## src/rtl/blackbox_prober.sv

```systemverilog
// blackbox_prober: sweeps all eight {j,v,f} input vectors of a 3-input
// combinational black box. Each vector is held for SETTLE cycles, and l_in
// is captured on the last cycle of that window. The result is a truth table,
// its population count, and a compare against an expected table.
//
// Ports:
//   clock        rising-edge clock
//   reset        synchronous, active-high
//   start        begin a sweep (sampled in IDLE/DONE only)
//   expected     reference truth table, bit i = expected l for {j,v,f} = i
//   l_in         black-box output under test
//   j, v, f      black-box drive, {j,v,f} = current vector index
//   busy         sweep in progress
//   done         results valid
//   truth_table  captured table, bit i = l_in sampled for index i
//                ("table" is a reserved word, so the port is named truth_table)
//   ones         population count of truth_table (0..8)
//   match        truth_table == expected, valid while done
module blackbox_prober #(
    parameter int unsigned SETTLE = 1
) (
    input  logic       clock,
    input  logic       reset,
    input  logic       start,
    input  logic [7:0] expected,
    input  logic       l_in,
    output logic       j,
    output logic       v,
    output logic       f,
    output logic       busy,
    output logic       done,
    output logic [7:0] truth_table,
    output logic [3:0] ones,
    output logic       match
);

    localparam int unsigned CNT_W = 4;
    localparam int unsigned IDX_W = 3;
    localparam logic [CNT_W-1:0] RELOAD = CNT_W'(SETTLE - 1);
    localparam logic [IDX_W-1:0] LAST_IDX = IDX_W'(7);

    typedef enum logic [1:0] {
        S_IDLE = 2'd0,
        S_RUN  = 2'd1,
        S_DONE = 2'd2
    } state_t;

    state_t           state_q, state_d;
    logic [IDX_W-1:0] idx_q, idx_d;
    logic [CNT_W-1:0] cnt_q, cnt_d;
    logic [7:0]       tbl_q, tbl_d;
    logic [3:0]       ones_q, ones_d;
    logic             busy_q, busy_d;
    logic             done_q, done_d;
    logic             match_q, match_d;

    // State and datapath registers
    always_ff @(posedge clock) begin
        if (reset) begin
            state_q <= S_IDLE;
            idx_q   <= '0;
            cnt_q   <= '0;
            tbl_q   <= '0;
            ones_q  <= '0;
            busy_q  <= 1'b0;
            done_q  <= 1'b0;
            match_q <= 1'b0;
        end else begin
            state_q <= state_d;
            idx_q   <= idx_d;
            cnt_q   <= cnt_d;
            tbl_q   <= tbl_d;
            ones_q  <= ones_d;
            busy_q  <= busy_d;
            done_q  <= done_d;
            match_q <= match_d;
        end
    end

    // Next-state and datapath update
    always_comb begin
        state_d = state_q;
        idx_d   = idx_q;
        cnt_d   = cnt_q;
        tbl_d   = tbl_q;
        ones_d  = ones_q;
        busy_d  = busy_q;
        done_d  = done_q;
        match_d = match_q;

        case (state_q)
            S_IDLE, S_DONE: begin
                if (start) begin
                    state_d = S_RUN;
                    idx_d   = '0;
                    cnt_d   = RELOAD;
                    tbl_d   = '0;
                    ones_d  = '0;
                    busy_d  = 1'b1;
                    done_d  = 1'b0;
                    match_d = 1'b0;
                end
            end
            S_RUN: begin
                if (cnt_q != '0) begin
                    cnt_d = cnt_q - CNT_W'(1);
                end else begin
                    // Capture edge for the current vector
                    tbl_d[idx_q] = l_in;
                    ones_d       = ones_q + 4'(l_in);
                    if (idx_q != LAST_IDX) begin
                        idx_d = idx_q + IDX_W'(1);
                        cnt_d = RELOAD;
                    end else begin
                        state_d = S_DONE;
                        idx_d   = '0;
                        busy_d  = 1'b0;
                        done_d  = 1'b1;
                        // Compare uses the table including this final capture
                        match_d = (tbl_d == expected);
                    end
                end
            end
            default: begin
                state_d = S_IDLE;
            end
        endcase
    end

    assign {j, v, f}   = idx_q;
    assign busy        = busy_q;
    assign done        = done_q;
    assign truth_table = tbl_q;
    assign ones        = ones_q;
    assign match       = match_q;

endmodule

```

## config.mk

```make
export PLATFORM = ihp-sg13g2
export DESIGN_NAME = blackbox_prober
export DESIGN_NICKNAME = d
export VERILOG_FILES = /design/src/rtl/blackbox_prober.sv
export SDC_FILE = /design/constraint.sdc
export NUM_CORES = 1
export LEC_CHECK = 0
export ABC_AREA = 1
export ABC_CLOCK_PERIOD_IN_PS = 1600
export BUFFER_PORTS_ARGS = -buffer_cell sg13g2_buf_2
export CAP_MARGIN = 5
export CORE_ASPECT_RATIO = 1.1
export CORE_MARGIN = 20
export CORE_UTILIZATION = 56
export DETAILED_ROUTE_END_ITERATION = 16
export PLACE_DENSITY = 0.86
export SETUP_SLACK_MARGIN = 0.4
export SYNTH_ARGS = -nofsm -noshare
export SYNTH_HDL_FRONTEND = slang
export SYNTH_SLANG_ARGS = --single-unit
```

## constraint.sdc

```tcl
create_clock -name clock -period 1.6 [get_ports clock]
set_clock_uncertainty 0.15 [all_clocks]
set_input_delay 0.32 -clock clock [delete_from_list [all_inputs] [get_ports clock]]
set_output_delay 0.32 -clock clock [all_outputs]
set_load 0.05 [all_outputs]
```

==> reports/metrics.yaml, run 1 <==
outcome:
  status: "finished, final reports clean"
critical_path:
  critical_path_class: "reg2reg"
  crit_start: "state_q[0]"
  worstPathRequired_ns: 1.54
  end_kind: "flip-flop"
  cp_common_cell: "buf_1"
  rr_startpoint: "state_q[0]"
  cpPeakStageDelay_ns: 0.20
  worstPathCellList: "inv_2 -> nor2_2 -> inv_2 -> nand2_2 -> nand2_2 -> nor3_2 -> buf_1 -> buf_1 -> buf_1 -> nor3_1"
  path_buf_inv: 5
  cp_slowest_cell: "dfrbpq_1"
  startpoint_type: "flip-flop"
  worstPathArrival_ns: 1.18
  cpLargestDelayFamily: "simple AND/OR/NAND/NOR gates"
  crit_fanout: 5
clock_tree:
  cts_tree: "built"
  numCtsBuffers: 5
  htreeDepth: 2
  clkTransAtPathRegs_ns: 0.08
  clk_latency_ns: 0.20
  root_buffer: "buf_2"
  cts.sinks: 24
  cts_hold_buf: 0
  clockBufferDepth: 2
sta:
  fin_crit_sh_pct: 76.9
  fin_crit_ns: 1.23
  tightest_slew_ns: 0.169
  fmax_ghz: 0.812
  finalMaxSlewViolations: 0
  setup_violations: 0
  slew_headroom_pct: 93.3
  setup_tns_ns: 0
  fanout_violations: 0
  rsz0062_at_grt: "yes"
  final-hold-violation-count: 0
placed_design:
  port_buffers: 29
  place_hpwl_mm: 4.25
  gp_congestion: 0.467
final_layout:
  antenna_cells: 0
  syn2layout_area_growth_pct: 35.5
  drive_gt1_share_pct: 29.0
  fillers: 179
  fin_nets: 311
route:
  detail-route-antenna-nets: 0
  vias_per_cell: 5.50
  drc_errors: 0
  dr.pass1.iters: 4
  drt_first_iter_violations: 98
  vias: 1649
  wl_per_cell_um: 20.5
  routed_wl_mm: 6.14
pwr:
  power_frac_seq_pct: 64.4
  power_frac_comb_pct: 19.6
  p_int_mw: 1.02
  clkPwrFrac_pct: 16.0
  p_leak_nw: 77.8
  powerDensity_nw_per_um2: 371
  p_total_mw: 1.32
  netSwitchingFraction_pct: 23.2
  peakVddDrop_v: 0.00385
  p_switching_uw: 307
yosys:
  synth_area_um2: 2640
  postSynthAreaPerCell_um2: 12.9
  ys_seq_elements: 24
  synth.distinct_cells: 23
  seq_area_frac_synth_pct: 44.6
  synthCells: 204
  synth_warnings: 1
grt:
  top_usage_layer: "Metal2"
  use_metal4_pct: 0.209
  grtUsagemetal2_pct: 19.3
  grt_use_total_pct: 6.73
  antenna_found_initial: 0
  metal3_usage_pct: 8.78
  grt_max_degree: 9
  grt_pass1_vias: 1436
  grt_pass1_wl_mm: 8.65
  overflow: 0
floorplan:
  core_area_um2: 4440
  n_tap_cell: 0
  rows: 18
  die_y_um: 112
  initial_core_util_pct: 59.4
  io_pins: 30
  dieArea_um2: 11800
  dieWidth_um: 105
min_path:
  hold_path_class: "in2reg"
  holdCritStartpoint: "reset"
flow_run:
  drv_cap: 0
## Yosys cell counts
master,n,share of area (%)
nand2_1,49,13
nor2_1,27,7.4
dfrbpq_1,24,45
inv_1,22,4.5
nand3_1,20,6.9
a21oi_1,18,6.2
nor3_1,8,2.8
o21ai_1,6,2.1
nand2b_1,4,1.4
nor2b_1,4,1.4
a22oi_1,3,1.2
buf_1,3,0.83
inv_2,2,0.55
nand2_2,2,0.83
nor2_2,2,0.83
nor3_2,2,1.2
xnor2_1,2,1.1
and2_1,1,0.34
buf_2,1,0.34
buf_8,1,0.89
nand3b_1,1,0.48
nand4_1,1,0.41
tiehi,1,0.28
## power by group through the flow
stage	Combinational (mW)	Sequential, mW	Clock, mW
final	0.260	0.853	0.212
after global routing	0.284	0.852	0.241
after CTS	0.201	0.851	0.218
after detailed placement	0.184	0.867	0
after global placement	0.180	0.865	0
after floorplan	0.112	0.885	0
## timing repair
action	CTS	global route
setup buffers	11	23
setup endpoints to repair	22	22
pin swaps	5	21
gates resized for setup	11	34
cloned	0	0
## per-layer routing
metal	share of wire, %	vias up	wire length (um)
Metal2	57	735	3490
Metal3	34	73	2120
Metal1	-	838	-
Metal5	0.57	-	35
Metal4	8.1	3	500
## layout make-up
class,instances,area [um2],share of cell area [%]
clock buffers,8,67.1,1.88
inverters,24,156,4.37
multi-input cells,150,1370,38.3
flip-flops and latches,24,1190,33.2
tie cells,24,174,4.87
repair buffers,70,622,17.4
## flip-flops by register name, indices dropped and copies added (netlist names)
name         count
busy             1
cnt_q            4
done             1
idx_q            3
match            1
ones             4
state_q          2
truth_table      8
## placed cells by master (no fill, tap or decap)
cell and instances:
dfrbpq_1 18, xnor2_1 2, inv_1 14, nor2_1 18, nor2b_1 4, a21oi_2 2, a21oi_1 16, nor3_1 5
nand4_1 1, nand2b_1 4, buf_2 37, buf_1 37, buf_4 1, a22oi_1 3, nor3_2 5, o21ai_1 6
nor2_2 11, nand3b_1 1, nand3_1 20, and2_1 1, buf_8 3, tiehi 24, inv_2 8, nand2_2 12
dfrbpq_2 6, inv_4 2, nand2_1 39
## kinds of logic (layout without fill, tap and decap cells)
kind of cell	Yosys count	after routing	synth area share (%)
AO/OA/AOI/OAI	27	27	9.49
XOR/XNOR	2	2	1.10
buffers and inverters	29	102	7.15
flip-flops	24	24	44.6
other	1	24	0.275
AND/OR/NAND/NOR	121	121	37.4
## path summary, 6_finish.rpt
check / endpoint / slack (ns) / cells past startpoint
min: done / 0.16 / 2
min reg2reg: match / 0.16 / 2
max reg2reg: ones[0] / 0.37 / 10
max: ones[0] / 0.37 / 10
## worst register-to-register path: cells and delay by family (launching register included)
kind	cells	stage delay [ns]
and+or+nand+nor	5	0.44
DFF	1	0.20
buffers and inverters	5	0.35
## through the flow
stage	util [%]	instance area, um2	worst slack [ns]	hold WS (ns)	cells
after floorplan	-	2830	0.412	0.108	227
after global placement	69.5	3090	0.269	0.124	258
after detailed placement	69.5	3090	0.236	0.128	258
after CTS	73.5	3260	0.380	0.143	277
after global routing	80.5	3570	0.280	0.156	300
final	80.5	3570	0.369	0.160	300
Power figures use the tool's default switching activity.
==> inputs of run 2 (changes only) <==
--- a/config.mk
+++ b/config.mk
@@ -5,8 +5,8 @@
 export SDC_FILE = /design/constraint.sdc
 export NUM_CORES = 1
 export LEC_CHECK = 0
-export ABC_AREA = 1
-export ABC_CLOCK_PERIOD_IN_PS = 1600
+export ABC_AREA = 0
+export ABC_CLOCK_PERIOD_IN_PS = 1150
 export BUFFER_PORTS_ARGS = -buffer_cell sg13g2_buf_2
 export CAP_MARGIN = 5
 export CORE_ASPECT_RATIO = 1.1
==> constraint.sdc (replaced) <==
create_clock -name clock -period 1.15 [get_ports clock]
set_clock_uncertainty 0.15 [all_clocks]
set_input_delay 0.23 -clock clock [delete_from_list [all_inputs] [get_ports clock]]
set_output_delay 0.23 -clock clock [all_outputs]
set_load 0.05 [all_outputs]
==> reports/metrics.yaml, run 2 <==
grt:
  grt_pass1_wl_mm: 12.9
  grt_use_total_pct: 10.2
  overflow: 0
  grt_max_degree: 9
  grt_pass1_vias: 1821
  antenna_found_initial: 0
sta:
  fin_crit_sh_pct: 123
  slew_headroom_pct: 91.2
  final-hold-violation-count: 0
  tightest_slew_ns: 0.220
  fanout_violations: 0
  fmax_ghz: 0.707
  finalMaxSlewViolations: 0
  setup_ws_ns: -0.265
  fin_crit_ns: 1.42
  setup_violations: 23
  rsz0062_at_grt: "yes"
final_layout:
  finalInstanceArea_um2: 4410
  syn2layout_area_growth_pct: 59.0
  multiInputGateArea_um2: 1510
  register_area_um2: 1210
  fin_nets: 318
  largest_reg_flops: 8
  antenna_cells: 0
  layout_commonest_cell: "buf_1"
  drive_gt1_share_pct: 33.2
  layout_common_cells: "52 x buf_1, 28 x buf_2, 24 x tiehi"
  fillers: 50
floorplan:
  initial_core_util_pct: 61.1
  n_tap_cell: 0
  die_y_um: 114
  io_pins: 30
  core_area_um2: 4540
  rows: 18
  dieArea_um2: 12200
  dieWidth_um: 107
pwr:
  powerDensity_nw_per_um2: 425
  power_frac_comb_pct: 20.8
  netSwitchingFraction_pct: 23.0
  power_frac_seq_pct: 61.8
  p_int_mw: 1.44
  peakVddDrop_v: 0.00554
  p_switching_uw: 431
  clkPwrFrac_pct: 17.4
  p_leak_nw: 72.1
placed_design:
  gp_congestion: 0.509
  port_buffers: 29
  dp_worst_setup_slack_ns: -0.102
  placed_cell_area_um2: 3500
  place_hpwl_mm: 5.05
clock_tree:
  cts_hold_buf: 0
  root_buffer: "buf_2"
  numCtsBuffers: 5
  clkTransAtPathRegs_ns: 0.09
  clk_latency_ns: 0.23
  cts.sinks: 24
  cts_tree: "built"
  clockBufferDepth: 2
  htreeDepth: 2
route:
  wl_per_cell_um: 34.8
  routed_wl_mm: 10.7
  detail-route-antenna-nets: 0
  vias: 2207
  drt_first_iter_violations: 300
  drc_errors: 0
  vias_per_cell: 7.19
  dr.pass1.iters: 4
critical_path:
  crit_fanout: 6
  rr_worst_depth: 6
  end_kind: "flip-flop"
  startpoint_type: "flip-flop"
  worstPathRequired_ns: 1.07
  r2r_slack_ns: -0.27
  critical_path_class: "reg2reg"
  worstPathArrival_ns: 1.34
yosys:
  synth_warnings: 1
  synth_area_um2: 2770
  ys_seq_elements: 24
  yosysMostFrequentCell: "nor2_1"
  netlist.area_leader.share_pct: 42.4
  ys.flop_type: "dfrbpq_1"
  synth.distinct_cells: 31
  synth.largest_area_cell: "dfrbpq_1"
  synthCells: 183
  seq_area_frac_synth_pct: 42.4
  synth.area.top_cells: "dfrbpq_1 42%, nor2_1 6.5%, o21ai_1 5.2%"
  synthTopCellsByCount: "25 x nor2_1, 24 x dfrbpq_1, 16 x o21ai_1"
  postSynthAreaPerCell_um2: 15.2
min_path:
  hold_path_class: "in2reg"
  min_path_cells: 3
flow_run:
  drv_cap: 0
outcome:
  status: "finished, violations left"
  violations: "negative setup slack"
-- run 2: cell types whose count changed after synthesis, sizes merged, moves of 4 or more --
cell | before | now
o21ai | 6 | 16
nand2b | 4 | 12
xor2 | 0 | 4
inv | 24 | 7
nand3b | 1 | 5
a21oi | 18 | 7
nand2 | 51 | 9
mux2 | 0 | 4
nor2b | 4 | 10
and3 | 0 | 5
a22oi | 3 | 12
nand3 | 20 | 6
buf | 5 | 9
-- run 2: cell type report --
type,instances,area share (%)
Timing Repair Buffer,102,31.9
Multi-Input combinational cell,142,34.3
Sequential cell,24,27.5
Inverter,7,0.864
Tie cell,24,3.95
Clock buffer,8,1.52
-- run 2: critical path: stages, from the launching register on --
cell and delay [ns]:
dfrbpq_2 0.27, buf_8 0.11, and3_2 0.16, buf_1 0.09
and4_1 0.15, nand4_1 0.16, o21ai_1 0.18
-- run 2: cell families after synthesis --
group	after synthesis	synth area share, %
AO/OA/AOI/OAI	36	12.7
other	1	0.262
flip-flops	24	42.4
buffers and inverters	16	6.02
multiplexers	4	2.62
AND/OR/NAND/NOR	95	32.3
XOR/XNOR	7	3.66
-- run 2: repair_timing --
action | CTS | global route
resized for setup | 70 | 26
setup buffers | 14 | 13
endpoints found under the hold margin | 0 | 0
pin swaps | 12 | 23
endpoints found under the setup margin | 42 | 42
-- run 2: routing by layer --
| metal | track usage, % | up-vias | wire length [um] |
|---|---|---|---|
| Metal1 | - | 884 | - |
| Metal2 | 26.6 | 1007 | 4410 |
| Metal3 | 13.2 | 293 | 3950 |
| Metal4 | 3.16 | 23 | 2210 |
| Metal5 | 0 | - | 107 |
-- run 2: path summary, 6_finish.rpt --
| check | from | end |
|---|---|---|
| worst min register to register | cnt_q[3] | cnt_q[3] |
| worst max register to register | idx_q[0] | match |
| worst min-delay path | reset | idx_q[1] |
| worst max-delay path | idx_q[0] | match |
-- run 2: stage by stage --
stage	power (mW)	TNS (ns)	cells	utilization [%]	hold slack, ns
finish	1.87	-2.75	307	97.2	0.190
global route	1.91	-3.81	307	97.2	0.168
CTS	1.77	-0.865	294	92.0	0.147
detailed placement	1.43	-1.11	272	77.1	0.133
global placement	1.42	-0.410	272	77.1	0.123
floorplan	1.36	-1.11	206	-	0.114
-- run 2: power by group through the flow --
stage	sequential, mW	combinational, mW	clock, mW
5_1_grt	1.16	0.401	0.357
4_1_cts	1.16	0.309	0.301
6_report	1.16	0.390	0.326
2_1_floorplan	1.20	0.160	0
3_5_place_dp	1.18	0.250	0
3_3_place_gp	1.18	0.241	0
==> inputs of run 3 (changes only) <==
--- a/config.mk
+++ b/config.mk
@@ -6,14 +6,14 @@
 export NUM_CORES = 1
 export LEC_CHECK = 0
 export ABC_AREA = 0
-export ABC_CLOCK_PERIOD_IN_PS = 1150
+export ABC_CLOCK_PERIOD_IN_PS = 1300
 export BUFFER_PORTS_ARGS = -buffer_cell sg13g2_buf_2
 export CAP_MARGIN = 5
 export CORE_ASPECT_RATIO = 1.1
 export CORE_MARGIN = 20
-export CORE_UTILIZATION = 56
+export CORE_UTILIZATION = 51
 export DETAILED_ROUTE_END_ITERATION = 16
-export PLACE_DENSITY = 0.86
+export PLACE_DENSITY = 0.83
 export SETUP_SLACK_MARGIN = 0.4
 export SYNTH_ARGS = -nofsm -noshare
 export SYNTH_HDL_FRONTEND = slang
==> constraint.sdc (replaced) <==
create_clock -name clock -period 1.3 [get_ports clock]
set_clock_uncertainty 0.15 [all_clocks]
set_input_delay 0.26 -clock clock [delete_from_list [all_inputs] [get_ports clock]]
set_output_delay 0.26 -clock clock [all_outputs]
set_load 0.05 [all_outputs]
==> reports/metrics.yaml, run 3 (synthesis gave the netlist of run 2 again) <==
route:
  metal3WireLength_mm: 2.58
  routed_wl_mm: 6.84
  detail-route-antenna-nets: 0
  dr_wl_metal4_um: 719
  dr.pass1.iters: 4
  drt_first_iter_violations: 204
  vias: 1720
  wl_per_cell_um: 24.3
  vias_per_cell: 6.10
  routedLengthmetal2_mm: 3.52
  drc_errors: 0
grt:
  overflow: 0
  grt_pass1_vias: 1539
  grt_max_degree: 9
  grt_use_total_pct: 6.78
  antenna_found_initial: 0
  grt_pass1_wl_mm: 9.80
floorplan:
  core_area_um2: 5030
  n_tap_cell: 0
  die_y_um: 117
  initial_core_util_pct: 55.1
  io_pins: 30
  rows: 19
  dieArea_um2: 12900
  dieWidth_um: 110
critical_path:
  crit_start: "idx_q[0]"
  rr_worst_depth: 7
  cpPeakStageDelay_ns: 0.24
  critical_path_class: "reg2reg"
  worstPathRequired_ns: 1.22
  critPathCapture: "match"
  cp_common_cell: "buf_1"
  path_depth: 7
  crit_fanout: 5
  cp_slowest_cell: "dfrbpq_2"
  r2r_slack_ns: 0.04
  startpoint_type: "flip-flop"
  cpLargestDelayFamily: "simple AND/OR/NAND/NOR gates"
  r2r_end: "match"
  worstPathCellList: "buf_1 -> buf_1 -> nand2b_1 -> nor4_1 -> nor3_1 -> nand4_1 -> o21ai_1"
  worstPathArrival_ns: 1.19
  end_kind: "flip-flop"
  rr_startpoint: "idx_q[0]"
  path_buf_inv: 2
pwr:
  peakVddDrop_v: 0.00620
  powerDensity_nw_per_um2: 408
  p_leak_nw: 105
  p_total_mw: 1.67
sta:
  fmax_ghz: 0.793
  final-hold-violation-count: 0
  rsz0062_at_grt: "yes"
  fanout_violations: 0
  slew_headroom_pct: 91.1
  fin_crit_sh_pct: 97.0
  setup_tns_ns: 0
  setup_ws_ns: 0.0388
  setup_violations: 0
  tightest_slew_ns: 0.223
  fin_crit_ns: 1.26
  finalMaxSlewViolations: 0
final_layout:
  antenna_cells: 0
  drive_gt1_share_pct: 30.1
  layout_commonest_cell: "buf_1"
  fillers: 164
  fin_nets: 293
  largest_reg_flops: 8
  layout_common_cells: "33 x buf_1, 27 x buf_8, 24 x nor2_1, 24 x tiehi, 21 x dfrbpq_2"
  syn2layout_area_growth_pct: 47.1
  final_cells: 282
  finalInstanceArea_um2: 4080
clock_tree:
  htreeDepth: 2
  numCtsBuffers: 5
  clk_latency_ns: 0.20
  root_buffer: "buf_4"
  cts_hold_buf: 0
  clockBufferDepth: 2
  cts_tree: "built"
  cts.sinks: 24
  clkTransAtPathRegs_ns: 0.05
outcome:
  status: "finished, final reports clean"
placed_design:
  dp_worst_setup_slack_ns: -0.00505
  placed_cell_area_um2: 3300
  place_hpwl_mm: 4.38
  place_inst: 249
  gp_congestion: 0.490
  port_buffers: 29
min_path:
  hold_path_class: "in2reg"
flow_run:
  drv_cap: 0
run 3: area by class of cell:
| type | instances | area, um2 | area share [%] |
|---|---|---|---|
| clock buffers | 8 | 94.3 | 2.31 |
| inverters | 7 | 38.1 | 0.934 |
| multi-input cells | 142 | 1450 | 35.6 |
| flip-flops and latches | 24 | 1210 | 29.7 |
| tie cells | 24 | 174 | 4.27 |
| repair buffers | 77 | 1110 | 27.2 |
run 3: what timing repair did:
| item | CTS | global route |
|---|---|---|
| pin swaps | 18 | 17 |
| gates resized for setup | 64 | 13 |
| setup buffers | 16 | 9 |
| setup endpoints to repair | 42 | 42 |
run 3: how the worst min path moves through the flow:
| stage | depth (start not counted) | end | from |
|---|---|---|---|
| 2_1_floorplan | 2 | cnt_q[3] | cnt_q[3] |
| 3_3_place_gp | 2 | busy | busy |
| 3_5_place_dp | 2 | done | done |
| 4_1_cts | 3 | busy | start |
| 5_1_grt | 3 | busy | start |
| 6_report | 4 | state_q[1] | start |
run 3: metrics by stage:
step	hold slack [ns]	utilization (%)
after detailed placement	0.125	65.6
after global routing	0.148	81.1
final	0.138	81.1
after CTS	0.130	78.0
after global placement	0.121	65.6
after floorplan	0.114	-
run 3: layer usage:
metal | global-route usage (%) | part of all wire [%] | up-vias
Metal2 | 18.5 | 51 | 767
Metal5 | 0 | 0.38 | -
Metal4 | 0.627 | 11 | 4
Metal1 | - | - | 835
Metal3 | 9.29 | 38 | 114
run 3: worst reg2reg max path, delay by kind of cell (launching register included):
family | cells | stage delay, ns
flip-flops | 1 | 0.24
AND/OR/NAND/NOR | 4 | 0.43
AO/OA/AOI/OAI | 1 | 0.10
buffers and inverters | 2 | 0.22
run 3: power by group:
part | switching, mW | internal, mW
Clock | 0.168 | 0.168
Sequential | 0.0134 | 1.02
Combinational | 0.145 | 0.152
